--- config.mk ---
export PLATFORM = asap7
export DESIGN_NAME = uart_tx_param
export DESIGN_NICKNAME = d
export VERILOG_FILES = /design/src/rtl/uart_tx_param.sv
export SDC_FILE = /design/constraint.sdc
export NUM_CORES = 1
export LEC_CHECK = 0
export ABC_CLOCK_PERIOD_IN_PS = 410
export BUFFER_PORTS_ARGS = -buffer_cell BUFx2_ASAP7_75t_R
export CAP_MARGIN = 20
export CORE_MARGIN = 1
export CORE_UTILIZATION = 30
export CORNER = TC
export CTS_BUF_LIST = BUFx4_ASAP7_75t_R BUFx8_ASAP7_75t_R
export DETAILED_ROUTE_END_ITERATION = 10
export PLACE_DENSITY_LB_ADDON = 0.12
export SLEW_MARGIN = 15
export SYNTH_ARGS = -nofsm -noshare
export SYNTH_HDL_FRONTEND = slang
export SYNTH_SLANG_ARGS = --single-unit
--- constraint.sdc ---
# times in ps, capacitances in fF
create_clock -name clk -period 410 [get_ports clk]
set_input_delay 82 -clock clk [delete_from_list [all_inputs] [get_ports clk]]
set_output_delay 82 -clock clk [all_outputs]
set_load 2 [all_outputs]
--- src/rtl/uart_tx_param.sv ---
// uart_tx_param: serialises one latched word per frame (start, LSB-first data, optional parity, 1-2 stops).
// Start bit appears the edge after accept; no queuing, data_valid is ignored while busy except on the last stop cycle.
module uart_tx_param #(
  parameter int DATA_WIDTH   = 8,
  parameter int CLKS_PER_BIT = 16
) (
  input  logic                  clk,
  input  logic                  rst,
  input  logic [DATA_WIDTH-1:0] p_data,
  input  logic                  data_valid,
  input  logic                  par_en,
  input  logic                  par_typ,
  input  logic                  stop2,
  output logic                  tx_out,
  output logic                  busy,
  output logic                  frame_done
);

  localparam int CW = (CLKS_PER_BIT > 1) ? $clog2(CLKS_PER_BIT) : 1;
  localparam int BW = $clog2(DATA_WIDTH);
  localparam logic [CW-1:0] CLK_LAST = CW'(CLKS_PER_BIT - 1);
  localparam logic [BW-1:0] BIT_LAST = BW'(DATA_WIDTH - 1);

  typedef enum logic [2:0] {IDLE, START, DATA, PARITY, STOP} state_t;

  state_t                state, state_nxt;
  logic [CW-1:0]         clk_cnt, clk_cnt_nxt;
  logic [BW-1:0]         bit_cnt, bit_cnt_nxt;
  logic                  stop_cnt, stop_cnt_nxt;
  logic [DATA_WIDTH-1:0] data_q, data_nxt;
  logic                  par_en_q, par_en_nxt;
  logic                  par_typ_q, par_typ_nxt;
  logic                  stop2_q, stop2_nxt;
  logic                  tx_nxt, busy_nxt, done_nxt;
  logic                  bit_end, accept, par_bit;

  always_ff @(posedge clk or posedge rst) begin
    if (rst) begin
      state      <= IDLE;
      clk_cnt    <= '0;
      bit_cnt    <= '0;
      stop_cnt   <= 1'b0;
      data_q     <= '0;
      par_en_q   <= 1'b0;
      par_typ_q  <= 1'b0;
      stop2_q    <= 1'b0;
      tx_out     <= 1'b1;
      busy       <= 1'b0;
      frame_done <= 1'b0;
    end else begin
      state      <= state_nxt;
      clk_cnt    <= clk_cnt_nxt;
      bit_cnt    <= bit_cnt_nxt;
      stop_cnt   <= stop_cnt_nxt;
      data_q     <= data_nxt;
      par_en_q   <= par_en_nxt;
      par_typ_q  <= par_typ_nxt;
      stop2_q    <= stop2_nxt;
      tx_out     <= tx_nxt;
      busy       <= busy_nxt;
      frame_done <= done_nxt;
    end
  end

  always_comb begin
    state_nxt    = state;
    bit_end      = (clk_cnt == CLK_LAST);
    par_bit      = (^data_q) ^ par_typ_q;
    clk_cnt_nxt  = (state == IDLE || bit_end) ? '0 : clk_cnt + CW'(1);
    bit_cnt_nxt  = bit_cnt;
    stop_cnt_nxt = stop_cnt;
    data_nxt     = data_q;
    par_en_nxt   = par_en_q;
    par_typ_nxt  = par_typ_q;
    stop2_nxt    = stop2_q;
    accept       = 1'b0;
    done_nxt     = 1'b0;

    case (state)
      IDLE: accept = data_valid;
      START: begin
        if (bit_end) begin
          state_nxt   = DATA;
          bit_cnt_nxt = '0;
        end
      end
      DATA: begin
        if (bit_end) begin
          if (bit_cnt == BIT_LAST) begin
            state_nxt    = par_en_q ? PARITY : STOP;
            stop_cnt_nxt = 1'b0;
          end else begin
            bit_cnt_nxt = bit_cnt + BW'(1);
          end
        end
      end
      PARITY: begin
        if (bit_end) begin
          state_nxt    = STOP;
          stop_cnt_nxt = 1'b0;
        end
      end
      STOP: begin
        if (bit_end) begin
          if (stop_cnt == stop2_q) begin
            // Last stop cycle doubles as an accept slot so back-to-back frames have no idle gap.
            done_nxt  = 1'b1;
            accept    = data_valid;
            state_nxt = IDLE;
          end else begin
            stop_cnt_nxt = 1'b1;
          end
        end
      end
      default: state_nxt = IDLE;
    endcase

    if (accept) begin
      state_nxt    = START;
      clk_cnt_nxt  = '0;
      bit_cnt_nxt  = '0;
      stop_cnt_nxt = 1'b0;
      data_nxt     = p_data;
      par_en_nxt   = par_en;
      par_typ_nxt  = par_typ;
      stop2_nxt    = stop2;
    end

    // The line is registered, so it is derived from the state being entered.
    case (state_nxt)
      START:   tx_nxt = 1'b0;
      DATA:    tx_nxt = data_q[bit_cnt_nxt];
      PARITY:  tx_nxt = par_bit;
      default: tx_nxt = 1'b1;
    endcase
    busy_nxt = (state_nxt != IDLE);
  end

endmodule

* After elaboration in Yosys (flattened, before gate mapping)
Index checks and enable logic that the tools add are counted.
** Word-level totals
- Output and inout bits :: 3
- Input bits :: 14
- Bits in registers :: 25
- Logic and storage cells :: 68
** Cells by class
- Eq/ne operators :: 15
- Add/subtract/negate cells :: 2
- Mux-type cells :: 32
- Bitwise operators :: 1
- Reduce and logical (&&, ||, !) cells :: 6
- $lt $le $gt $ge :: 1
** Operators by type and width (number)
- 3-bit two-way mux :: 12
- 3-bit inequality test (second input constant) :: 5
- 3-bit case mux with 5 select lines :: 1
- 3-bit by 2-bit equality test with 1-bit output (second input constant) :: 4
- 1-bit two-way mux :: 12
- 4-bit two-way mux :: 2
- 8-bit XOR reduction :: 1
- 3-bit by 1-bit equality test with 1-bit output (second input constant) :: 2
- 3-bit equality test (second input constant) :: 2
- 1-bit case mux with 3 select lines :: 2
- 3-bit case mux with 2 select lines :: 1
- 6-bit AND reduction :: 1
- 4-bit by 1-bit adder with 4-bit output (second input constant) :: 1
- 4-bit equality test (second input constant) :: 1
- 3-bit by 4-bit < comparator with 1-bit output (second input constant) :: 1
- 4-bit nonzero test :: 1
- 3-bit by 1-bit adder with 3-bit output (second input constant) :: 1
- 1-bit binary-select mux with 3-bit select :: 1
- 3-bit zero test :: 1
- 3-bit nonzero test :: 1
- 1-bit case mux with 2 select lines :: 1
- 1-bit equality test :: 1
- 1-bit logical OR :: 1
- 1-bit bitwise XOR :: 1

* Longest topological paths before layout
Gate-level depths: netlist of the first run.
- Depth after elaboration :: 8
- Mapped depth :: 9
- Mapped depth without buffers :: 7

* Worst setup path after synthesis of the first run
OpenSTA, ideal clock, no wires.
- Path type :: register to register
- Start :: reg clk_cnt[0]
- End :: reg tx_out
- Arrival time :: 324.5 ps
- Path slack :: 76.8 ps
- Path buffers :: 2
- Stages on the path, launching flop included :: 10
- Period minus slack after synthesis :: 333.2 ps
- Required time :: 401.4 ps
- Library setup time :: 8.6 ps
- Cells stage by stage :: DFFASRHQNx1 OR4x2 NOR2x2 OA21x2 BUFx4f AOI221x1 BUFx3 OR2x2 AO32x1 AO221x2
** Between the ends
- Word-level cells in the longest chain between the ends :: 7
- Elaborated cells between the ends (all ways) :: 19
- Those cells by class :: 4 x eq/ne; 15 x mux
** RTL lines
- start: declaration :: line 27 : logic [CW-1:0] clk_cnt, clk_cnt_nxt;
- start signal: assignment :: line 52 : clk_cnt <= clk_cnt_nxt;
- 4-bit equality test (*) :: line 67 : bit_end = (clk_cnt == CLK_LAST);
- 3-bit two-way mux, or another cell as far along :: line 88 : if (bit_end) begin
- 3-bit case mux with 2 select lines / 1-bit case mux with 2 select lines (equally long branches) :: line 79 : case (state)
- 3-bit two-way mux (*) :: line 118 : if (accept) begin
- net bit_cnt_nxt[0] :: line 28 : logic [BW-1:0] bit_cnt, bit_cnt_nxt;
- 1-bit binary-select mux with 3-bit select (*) :: line 132 : DATA: tx_nxt = data_q[bit_cnt_nxt];
- 1-bit two-way mux (not written as such) (*) :: line 132
- 1-bit case mux with 3 select lines (*) :: line 130 : case (state_nxt)
- net tx_nxt :: line 34 : logic tx_nxt, busy_nxt, done_nxt;
- end signal: assignment :: line 59 : tx_out <= tx_nxt;
- end: declaration :: line 14 : output logic tx_out,
The timed path passes the listed nets; every way through them passes the cells marked *. The select of a mux whose other input is x is not followed.
A chain may end at the register's enable or synchronous reset.

* Final worst setup path of the first run
- Start :: reg clk_cnt[0]
- End :: reg tx_out
** Between the ends
- Word-level cells in the longest chain between the ends :: 7
- Elaborated cells between the ends (all ways) :: 19
- Those cells by class :: 4 x eq/ne; 15 x mux
** RTL lines (line)
- 4-bit equality test (*) :: 67
- 3-bit two-way mux, or another cell as far along :: 88
- 3-bit case mux with 2 select lines / 1-bit case mux with 2 select lines (equally long branches) :: 79
- 3-bit two-way mux :: 118
- 1-bit binary-select mux with 3-bit select :: 132
- 1-bit two-way mux (not written as such) :: 132
- 1-bit case mux with 3 select lines (*) :: 130
- net tx_nxt :: 34
Marks and branches as above.

==> flow_metrics.tcl, run 1 <==
set metrics [dict create \
    postCtsSetupBuffers 0 \
    min_period_over_period 0.884 \
    start_util 0.312 \
    pwr-share-clk 0.098 \
    tns_ps 0 \
    synth_top_area_frac 0.454 \
    clk_pin_slew_worst_paths_ps 28 \
    power_frac_seq 0.369 \
    p_total_uw 376 \
    required_ps 448 \
    slew_headroom 0.645 \
    first_pass_iters 2 \
    holdBufCountCts 0 \
    antenna_left 0 \
    grt_max_degree 26 \
    place.gp.congestion 0.495 \
    worst-path-max-fanout 9 \
    drive_gt1_frac 0.402 \
    maxCapViolCount 0 \
    path_cells "OR4x2 -> OR4x1 -> AOI221x1 -> OR2x2 -> AO32x1 -> AO221x2" \
    synth_cell_type_count 31 \
    sw_frac_of_total 0.346 \
    end_kind "register" \
    design_area_um2 24.7 \
    cts_tree "done" \
    critPathMaxStageDelay_ps 80 \
    avgSynthCellArea_um2 0.148 \
    first_iter_violations 40 \
    grt_pass1_vias 1278 \
    switchingPower_uw 130 \
    start_kind "register" \
    cts_buffer_depth 2 \
    totalWireLength_um 366 \
    place_area_um2 24.4 \
    ir_drop_mv 2.20 \
    vias 1331 \
    htreeDepth 1 \
    grt_util_all_layers 0.0448 \
    wl_per_cell_um 1.53 \
    yosys-top-cells-area "DFFASRHQNx1, OA21x2, XNOR2x2, NAND2x1, OR2x2" \
    io_buffers 16 \
    fp.dieH_um 10.3 \
    rr_startpoint "clk_cnt[0]" \
    p_leak_nw 16.1 \
    drv_slew 0 \
    worstMarginPinSlew_ps 114 \
    ys_seq_elements 25 \
    core_area_um2 66.9 \
    hold_viol 0 \
    grt_pass1_wl_um 617 \
    run_status "finished, final reports clean" \
    post-route-util 0.370 \
    ios 17 \
    dpl_worst_slack_ps 51.9 \
    syn_to_final_growth_pct 18.6 \
    overflow 0 \
    rsz0062_at_grt "no" \
    syn-cell-area_um2 20.9 \
    r2r-end "tx_out" \
    crit_path_top_delay_cell "DFFASRHQNx1" \
    powerDensity_nw_per_um2 15200 \
    reg2regPathDepth 6 \
    crit_path_start "clk_cnt[0]" \
    fin_skew_ps 3.67 \
    synth-seq-area-share 0.454 \
    fmax_mhz 2760 \
    setup_violations 0 \
    clock-sinks 25 \
    root_buffer "BUFx4" \
    dp_hpwl_um 278 \
    path_class "register to register" \
    clock_latency_ps 55 \
    cts_resized 0 \
    netlist_instances 141 \
    rows 30 \
    numCtsBuffers 3 \
    fin_ws_ps 47.5 \
    crit_end "tx_out" \
    cp.arrival_ps 400 \
    comb_power_share 0.533 \
    die_x_um 10.3 \
    power.internal_uw 246 \
    r2r_setup_slack_ps 47 \
    fin_nets 194 \
    post-route-min-period_ps 363 \
    yosysTopAreaCell "DFFASRHQNx1" \
    dieArea_um2 107 \
    viasPerCell 5.57 \
    diodes 0 \
    hold_class "primary input to register" \
    yosysWarnings 1 \
    drc 0 \
]
## worst min-delay path by stage
stage	slack, ps	from	cells past startpoint	endpoint
detailed placement	75	par_typ_q	2	par_typ_q
finish	45	par_typ	2	par_typ_q
global route	44	par_en	2	par_en_q
floorplan	71	par_en_q	2	par_en_q
CTS	45	par_typ	2	par_typ_q
global placement	75	par_typ_q	2	par_typ_q
## metal layers
metal  track usage  vias to the layer above  wire length (um)
M3          0.0941                       49               188
M1               -                      521                 -
M4          0.0135                       12                18
M6               0                        0                 0
M5          0.0121                        0                 8
M7               0                        -                 0
M2          0.0970                      749               150
## synth_stat cells (all sizes together)
library cell	number
XNOR2	7
AO33	1
OA211	1
AND3	7
INV	15
TIEHI	1
OAI21	4
OR5	2
AO21	4
AND2	6
NOR2	5
NAND2	11
AOI22	3
AOI221	1
AOI211	1
DFFASRHQN	25
NOR3	1
OR2	10
BUF	9
OR4	2
AO32	3
AO221	1
OR3	3
XOR2	3
OA21	15
## cells in the final DEF, fill, tap and decap left out, types with 2 or more instances in the layout
master	instances
NOR2x1	3
OR2x2	10
INVx1	14
AO32x1	3
BUFx4	3
XNOR2x2	7
XOR2x2	3
DFFASRHQNx1	25
AOI22x1	3
OA21x2	15
OAI21x1	4
OR5x1	2
AND3x1	7
NOR2x2	2
TIEHIx1	25
NAND2x1	11
OR3x1	2
AO21x1	4
INVx2	2
BUFx3	3
BUFx2	16
AND2x2	6
## worst max-delay path: cells and delay by family (launching register included)
kind            cells  cell delay (ps)
simple gates        3              150
compound gates      3              114
flops               1               80
## registers in the layout, summed over array words and instances (netlist names)
name and cells:
state 3, busy 1, par_en_q 1, frame_done 1, par_typ_q 1, clk_cnt 4
bit_cnt 3, tx_out 1, data_q 8, stop_cnt 1, stop2_q 1
## layout make-up
cell class / count / area [um^2]
Tap cell: 60 / 1.75
Fill cell: 336 / 42.2
Clock buffer: 3 / 0.306
Clock inverter: 1 / 0.0583
Sequential cell: 25 / 9.48
Tie cell: 25 / 1.09
Multi-Input combinational cell: 91 / 9.96
Inverter: 15 / 0.671
Timing Repair Buffer: 19 / 1.43
## through the flow
stage          hold WS [ps]  std cells
2_1_floorplan          71.4        165
3_3_place_gp           75.4        235
3_5_place_dp           74.6        235
4_1_cts                44.9        239
5_1_grt                44.0        239
6_report               45.1        239
## power groups by stage
stage | combinational [mW] | sequential, mW | clock (mW)
floorplan | 0.189 | 0.135 | 0
global placement | 0.200 | 0.141 | 0
detailed placement | 0.201 | 0.141 | 0
CTS | 0.202 | 0.139 | 0.0376
global route | 0.211 | 0.141 | 0.0395
finish | 0.200 | 0.138 | 0.0369
## cells by family (layout without fill, tap and decap cells)
| family | after synthesis | in the layout | synth area share |
|---|---|---|---|
| buf+inv | 24 | 38 | 0.0664 |
| xor+xnor | 10 | 10 | 0.0769 |
| simple gates | 47 | 47 | 0.212 |
| flops | 25 | 25 | 0.454 |
| other cells | 1 | 25 | 0.00210 |
| compound gates | 34 | 34 | 0.189 |
No activity file was read; power rests on OpenSTA's default activity.
==> run 2, diff against run 1 <==
--- a/config.mk
+++ b/config.mk
@@ -12,9 +12,10 @@
 export CORE_UTILIZATION = 30
 export CORNER = TC
 export CTS_BUF_LIST = BUFx4_ASAP7_75t_R BUFx8_ASAP7_75t_R
+export CTS_CLUSTER_DIAMETER = 15
 export DETAILED_ROUTE_END_ITERATION = 10
-export PLACE_DENSITY_LB_ADDON = 0.12
-export SLEW_MARGIN = 15
+export PLACE_DENSITY = 0.59
+export SLEW_MARGIN = 5
 export SYNTH_ARGS = -nofsm -noshare
 export SYNTH_HDL_FRONTEND = slang
 export SYNTH_SLANG_ARGS = --single-unit
==> run 2 against run 1 <==
Cell count stayed put; via count down 0.90%; hold slack better by 1.5 ps; non-clock buffer count did not move; wire length decreased by 6.8%; combinational power barely moved.
==> flow_metrics.tcl, run 2 (synthesized netlist as in run 1, its figures left out) <==
set metrics [dict create \
    place_area_um2 24.4 \
    post-route-util 0.370 \
    rr_startpoint "clk_cnt[0]" \
    drc 0 \
    rsz0062_at_grt "no" \
    wl_per_cell_um 1.43 \
    nFillCells 332 \
    dieArea_um2 107 \
    place.gp.congestion 0.520 \
    drv_slew 0 \
    largestRegisters "data_q x8, clk_cnt x4" \
    hold_class "primary input to register" \
    first_iter_violations 14 \
    vias 1319 \
    fmax_mhz 2760 \
    totalWireLength_um 341 \
    fin_skew_ps 2.75 \
    hold_path_end "par_typ_q" \
    drive_gt1_frac 0.402 \
    pwr-share-clk 0.105 \
    fp.dieH_um 10.3 \
    maxCapViolCount 0 \
    core_area_um2 66.9 \
    ir_drop_mv 2.37 \
    fin_nets 194 \
    required_ps 448 \
    r2r_setup_slack_ps 48 \
    final-instance-count-excl-fill 239 \
    design_area_um2 24.8 \
    hp-start "par_typ" \
    top_register "data_q" \
    cts_tree "done" \
    grt_pass1_wl_um 596 \
    syn_to_final_growth_pct 18.8 \
    end_kind "register" \
    first_pass_iters 3 \
    hold_depth 2 \
    grt_util_all_layers 0.0426 \
    ios 17 \
    path_class "register to register" \
    powerDensity_nw_per_um2 15200 \
    antenna_left 0 \
    root_buffer "BUFx4" \
    io_buffers 16 \
    post-route-min-period_ps 362 \
    sw_frac_of_total 0.338 \
    largest_reg_flops 8 \
    die_x_um 10.3 \
    p_leak_nw 16.2 \
    grt_max_degree 15 \
    clock-sinks 25 \
    comb_power_share 0.528 \
    numCtsBuffers 3 \
    cp_top_family "simple AND/OR/NAND/NOR gates" \
    crit_path_top_delay_cell "DFFASRHQNx1" \
    diodes 0 \
    dp.cells 235 \
    layout_common_cells "DFFASRHQNx1, TIEHIx1, BUFx2" \
    hold_viol 0 \
    tns_ps 0 \
    clock_latency_ps 54 \
    worstMarginPinSlew_ps 120 \
    register_area_um2 9.48 \
    critPathMaxStageDelay_ps 81 \
    power.internal_uw 249 \
    path_cells "OR4x2 -> OR4x1 -> AOI221x1 -> OR2x2 -> AO32x1 -> AO221x2" \
    overflow 0 \
    cp.arrival_ps 400 \
    worst-path-max-fanout 9 \
    postCtsSetupBuffers 0 \
    setup_violations 0 \
    whs_ps 46.6 \
    clk_pin_slew_worst_paths_ps 26 \
    reg2regPathDepth 6 \
    path_buf_inv 0 \
    htreeDepth 1 \
    start_kind "register" \
    grt_pass1_vias 1285 \
    rows 30 \
    switchingPower_uw 127 \
    start_util 0.312 \
    r2r-end "tx_out" \
    multi_input_comb_area_um2 9.96 \
    holdBufCountCts 0 \
    cts_buffer_depth 2 \
    slew_headroom 0.625 \
    power_frac_seq 0.366 \
    cts_resized 0 \
    viasPerCell 5.52 \
    min_period_over_period 0.883 \
    dp_hpwl_um 258 \
    run_status "finished, final reports clean" \
]
-- run 2: changes by cell type in the layout (fill, tap and decap cells not counted) --
cell	previous run	this run
BUFx4	3	4
INVx2	2	1
-- run 2: worst reg2reg max path: cells and delay by family, from the launching register on --
kind,cells,stage delay (ps)
DFF,1,81
and+or+nand+nor,3,152
AOI/OAI and AO/OA,3,113
-- run 2: power by group through the flow --
stage / registers [mW] / clock network [mW] / logic, mW
finish: 0.138 / 0.0396 / 0.199
global placement: 0.140 / 0 / 0.200
floorplan: 0.135 / 0 / 0.189
detailed placement: 0.140 / 0 / 0.199
global route: 0.141 / 0.0418 / 0.209
CTS: 0.138 / 0.0405 / 0.200
-- run 2: worst max path at each step --
| stage | start | endpoint | slack [ps] | depth (start not counted) |
|---|---|---|---|---|
| 2_1_floorplan | clk_cnt[0] | tx_out | 77 | 9 |
| 3_3_place_gp | clk_cnt[0] | tx_out | 57 | 6 |
| 3_5_place_dp | clk_cnt[0] | tx_out | 54 | 6 |
| 4_1_cts | clk_cnt[0] | tx_out | 50 | 6 |
| 5_1_grt | clk_cnt[0] | tx_out | 39 | 6 |
| 6_report | clk_cnt[0] | tx_out | 48 | 6 |
-- run 2: per-layer routing --
| layer | track usage | part of all wire | up-vias | wire (um) |
|---|---|---|---|---|
| M7 | 0 | 0 | - | 0 |
| M2 | 0.0988 | 0.41 | 741 | 141 |
| M3 | 0.0823 | 0.50 | 49 | 170 |
| M5 | 0.0113 | 0.018 | 0 | 6 |
| M1 | - | - | 521 | - |
| M4 | 0.0153 | 0.067 | 8 | 23 |
| M6 | 0 | 0 | 0 | 0 |
-- run 2: stage by stage --
stage / setup slack, ps / total power, mW
global route: 39.1 / 0.392
CTS: 49.8 / 0.379
finish: 47.9 / 0.376
detailed placement: 53.8 / 0.340
floorplan: 76.8 / 0.325
global placement: 56.9 / 0.340
-- run 2: area by class of cell --
cell class / instances / share of cell area
clock buffers: 4 / 0.0165
well taps: 60 / 0.0706
tie cells: 25 / 0.0441
multi-input cells: 91 / 0.402
flip-flops and latches: 25 / 0.382
inverters: 15 / 0.0271
repair buffers: 19 / 0.0576
==> run 3, diff against run 2 <==
--- a/config.mk
+++ b/config.mk
@@ -5,7 +5,7 @@
 export SDC_FILE = /design/constraint.sdc
 export NUM_CORES = 1
 export LEC_CHECK = 0
-export ABC_CLOCK_PERIOD_IN_PS = 410
+export ABC_CLOCK_PERIOD_IN_PS = 405
 export BUFFER_PORTS_ARGS = -buffer_cell BUFx2_ASAP7_75t_R
 export CAP_MARGIN = 20
 export CORE_MARGIN = 1
@@ -14,6 +14,7 @@
 export CTS_BUF_LIST = BUFx4_ASAP7_75t_R BUFx8_ASAP7_75t_R
 export CTS_CLUSTER_DIAMETER = 15
 export DETAILED_ROUTE_END_ITERATION = 10
+export MAX_ROUTING_LAYER = M5
 export PLACE_DENSITY = 0.59
 export SLEW_MARGIN = 5
 export SYNTH_ARGS = -nofsm -noshare
==> constraint.sdc (replaced) <==
# times in ps, capacitances in fF
create_clock -name clk -period 405 [get_ports clk]
set_input_delay 81 -clock clk [delete_from_list [all_inputs] [get_ports clk]]
set_output_delay 81 -clock clk [all_outputs]
set_load 2 [all_outputs]
==> run 3 against run 2 <==
Register-to-register slack lost 5 ps; first-iteration DRC count rose by 79%; non-clock buffer count unchanged; sequential power is essentially flat; global-route usage up 1.2 points; combinational power hardly changed; hold slack worse by 3.3 ps; maximum frequency hardly changed; cell count unchanged; critical path depth is the same; wire length is 0.88% lower; largest power group unchanged; highest routed layer unchanged.
==> flow_metrics.tcl, run 3 (synthesized netlist as in run 1, its figures left out) <==
set metrics [dict create \
    antenna_left 0 \
    grt_pass1_wl_um 575 \
    worst-path-max-fanout 9 \
    first_iter_violations 25 \
    tns_ps 0 \
    fin_nets 194 \
    drive_gt1_frac 0.402 \
    largestRegisters "data_q x8, clk_cnt x4" \
    totalWireLength_um 338 \
    post-route-min-period_ps 362 \
    r2r_setup_slack_ps 43 \
    design_area_um2 24.8 \
    dieArea_um2 107 \
    whs_ps 43.3 \
    place_area_um2 24.4 \
    fp.dieH_um 10.3 \
    fin_ws_ps 42.6 \
    slew_headroom 0.622 \
    fmax_mhz 2760 \
    hp-start "par_typ" \
    clk_pin_slew_worst_paths_ps 30 \
    io_buffers 16 \
    drv_slew 0 \
    grt_max_degree 16 \
    postCtsSetupBuffers 0 \
    layout_common_cells "DFFASRHQNx1, TIEHIx1, BUFx2" \
    first_pass_iters 2 \
    place.gp.congestion 0.519 \
    clock-sinks 25 \
    dp_hpwl_um 262 \
    cts_buffer_depth 2 \
    r2r-end "tx_out" \
    numCtsBuffers 3 \
    drc 0 \
    end_kind "register" \
    cp.arrival_ps 401 \
    overflow 0 \
    wl_per_cell_um 1.41 \
    dpl_worst_slack_ps 50.8 \
    worstMarginPinSlew_ps 121 \
    cts_resized 0 \
    top_register "data_q" \
    viasPerCell 5.56 \
    path_cells "OR4x2 -> OR4x1 -> AOI221x1 -> OR2x2 -> AO32x1 -> AO221x2" \
    hold_class "primary input to register" \
    htreeDepth 1 \
    path_class "register to register" \
    start_util 0.312 \
    critPathMaxStageDelay_ps 81 \
    path_buf_inv 0 \
    reg2regPathDepth 6 \
    p_leak_nw 16.1 \
    powerDensity_nw_per_um2 15400 \
    root_buffer "BUFx4" \
    maxCapViolCount 0 \
    cts_tree "done" \
    diodes 0 \
    core_area_um2 66.9 \
    clock_latency_ps 56 \
    fin_skew_ps 4.18 \
    start_kind "register" \
    grt_util_all_layers 0.0548 \
    hold_viol 0 \
    cp_top_family "simple AND/OR/NAND/NOR gates" \
    vias 1330 \
    run_status "finished, final reports clean" \
    crit_path_top_delay_cell "DFFASRHQNx1" \
    die_x_um 10.3 \
    rr_startpoint "clk_cnt[0]" \
    largest_reg_flops 8 \
    hold_depth 2 \
    required_ps 443 \
    grt_pass1_vias 1266 \
    rows 30 \
    holdBufCountCts 0 \
    rsz0062_at_grt "no" \
    min_period_over_period 0.895 \
    syn_to_final_growth_pct 18.7 \
    ios 17 \
    setup_violations 0 \
    hold_path_end "par_typ_q" \
    ir_drop_mv 2.61 \
    post-route-util 0.370 \
]
[run 3: cell count changes in the layout (fill, tap and decap cells not counted), sizes merged]
cell and delta:
BUF -1, INV +1
[run 3: per-layer routing]
metal	part of all wire	GRT usage	wire length (um)	vias up
M7	0	-	0	-
M6	0	-	0	0
M5	0.036	0.0164	12	0
M4	0.062	0.0150	21	11
M3	0.47	0.0789	159	53
M2	0.43	0.0960	144	745
M1	-	-	-	521
[run 3: final cells by class]
type                            instances  area [um^2]
Sequential cell                        25         9.48
Tie cell                               25         1.09
Multi-Input combinational cell         91         9.96
Tap cell                               60         1.75
Timing Repair Buffer                   19         1.43
Inverter                               15        0.671
Clock buffer                            3        0.306
Clock inverter                          1       0.0875
Fill cell                             347         42.2
[run 3: per-stage QoR]
step,total power [mW],std cells
CTS,0.383,239
global placement,0.344,235
floorplan,0.329,165
global route,0.395,239
finish,0.381,239
detailed placement,0.344,235
[run 3: worst max path at each step]
| stage | startpoint | to | slack (ps) | cells after the start |
|---|---|---|---|---|
| after global placement | clk_cnt[0] | tx_out | 52 | 6 |
| after global routing | clk_cnt[0] | tx_out | 33 | 6 |
| after CTS | clk_cnt[0] | tx_out | 44 | 6 |
| final | clk_cnt[0] | tx_out | 43 | 6 |
| after detailed placement | clk_cnt[0] | tx_out | 51 | 6 |
| after floorplan | clk_cnt[0] | tx_out | 72 | 9 |
[run 3: worst register-to-register path, stage delays in order, from the launching register on]
cell         delay [ps]
DFFASRHQNx1          81
OR4x2                62
OR4x1                50
AOI221x1             58
OR2x2                39
AO32x1               24
AO221x2              31
[run 3: where the power goes]
group / total, mW / leakage, nW / switching, mW / internal, mW
Clock: 0.0390 / 0.460 / 0.0242 / 0.0148
Sequential: 0.140 / 4.35 / 0.0306 / 0.109
Combinational: 0.202 / 11.3 / 0.0769 / 0.125
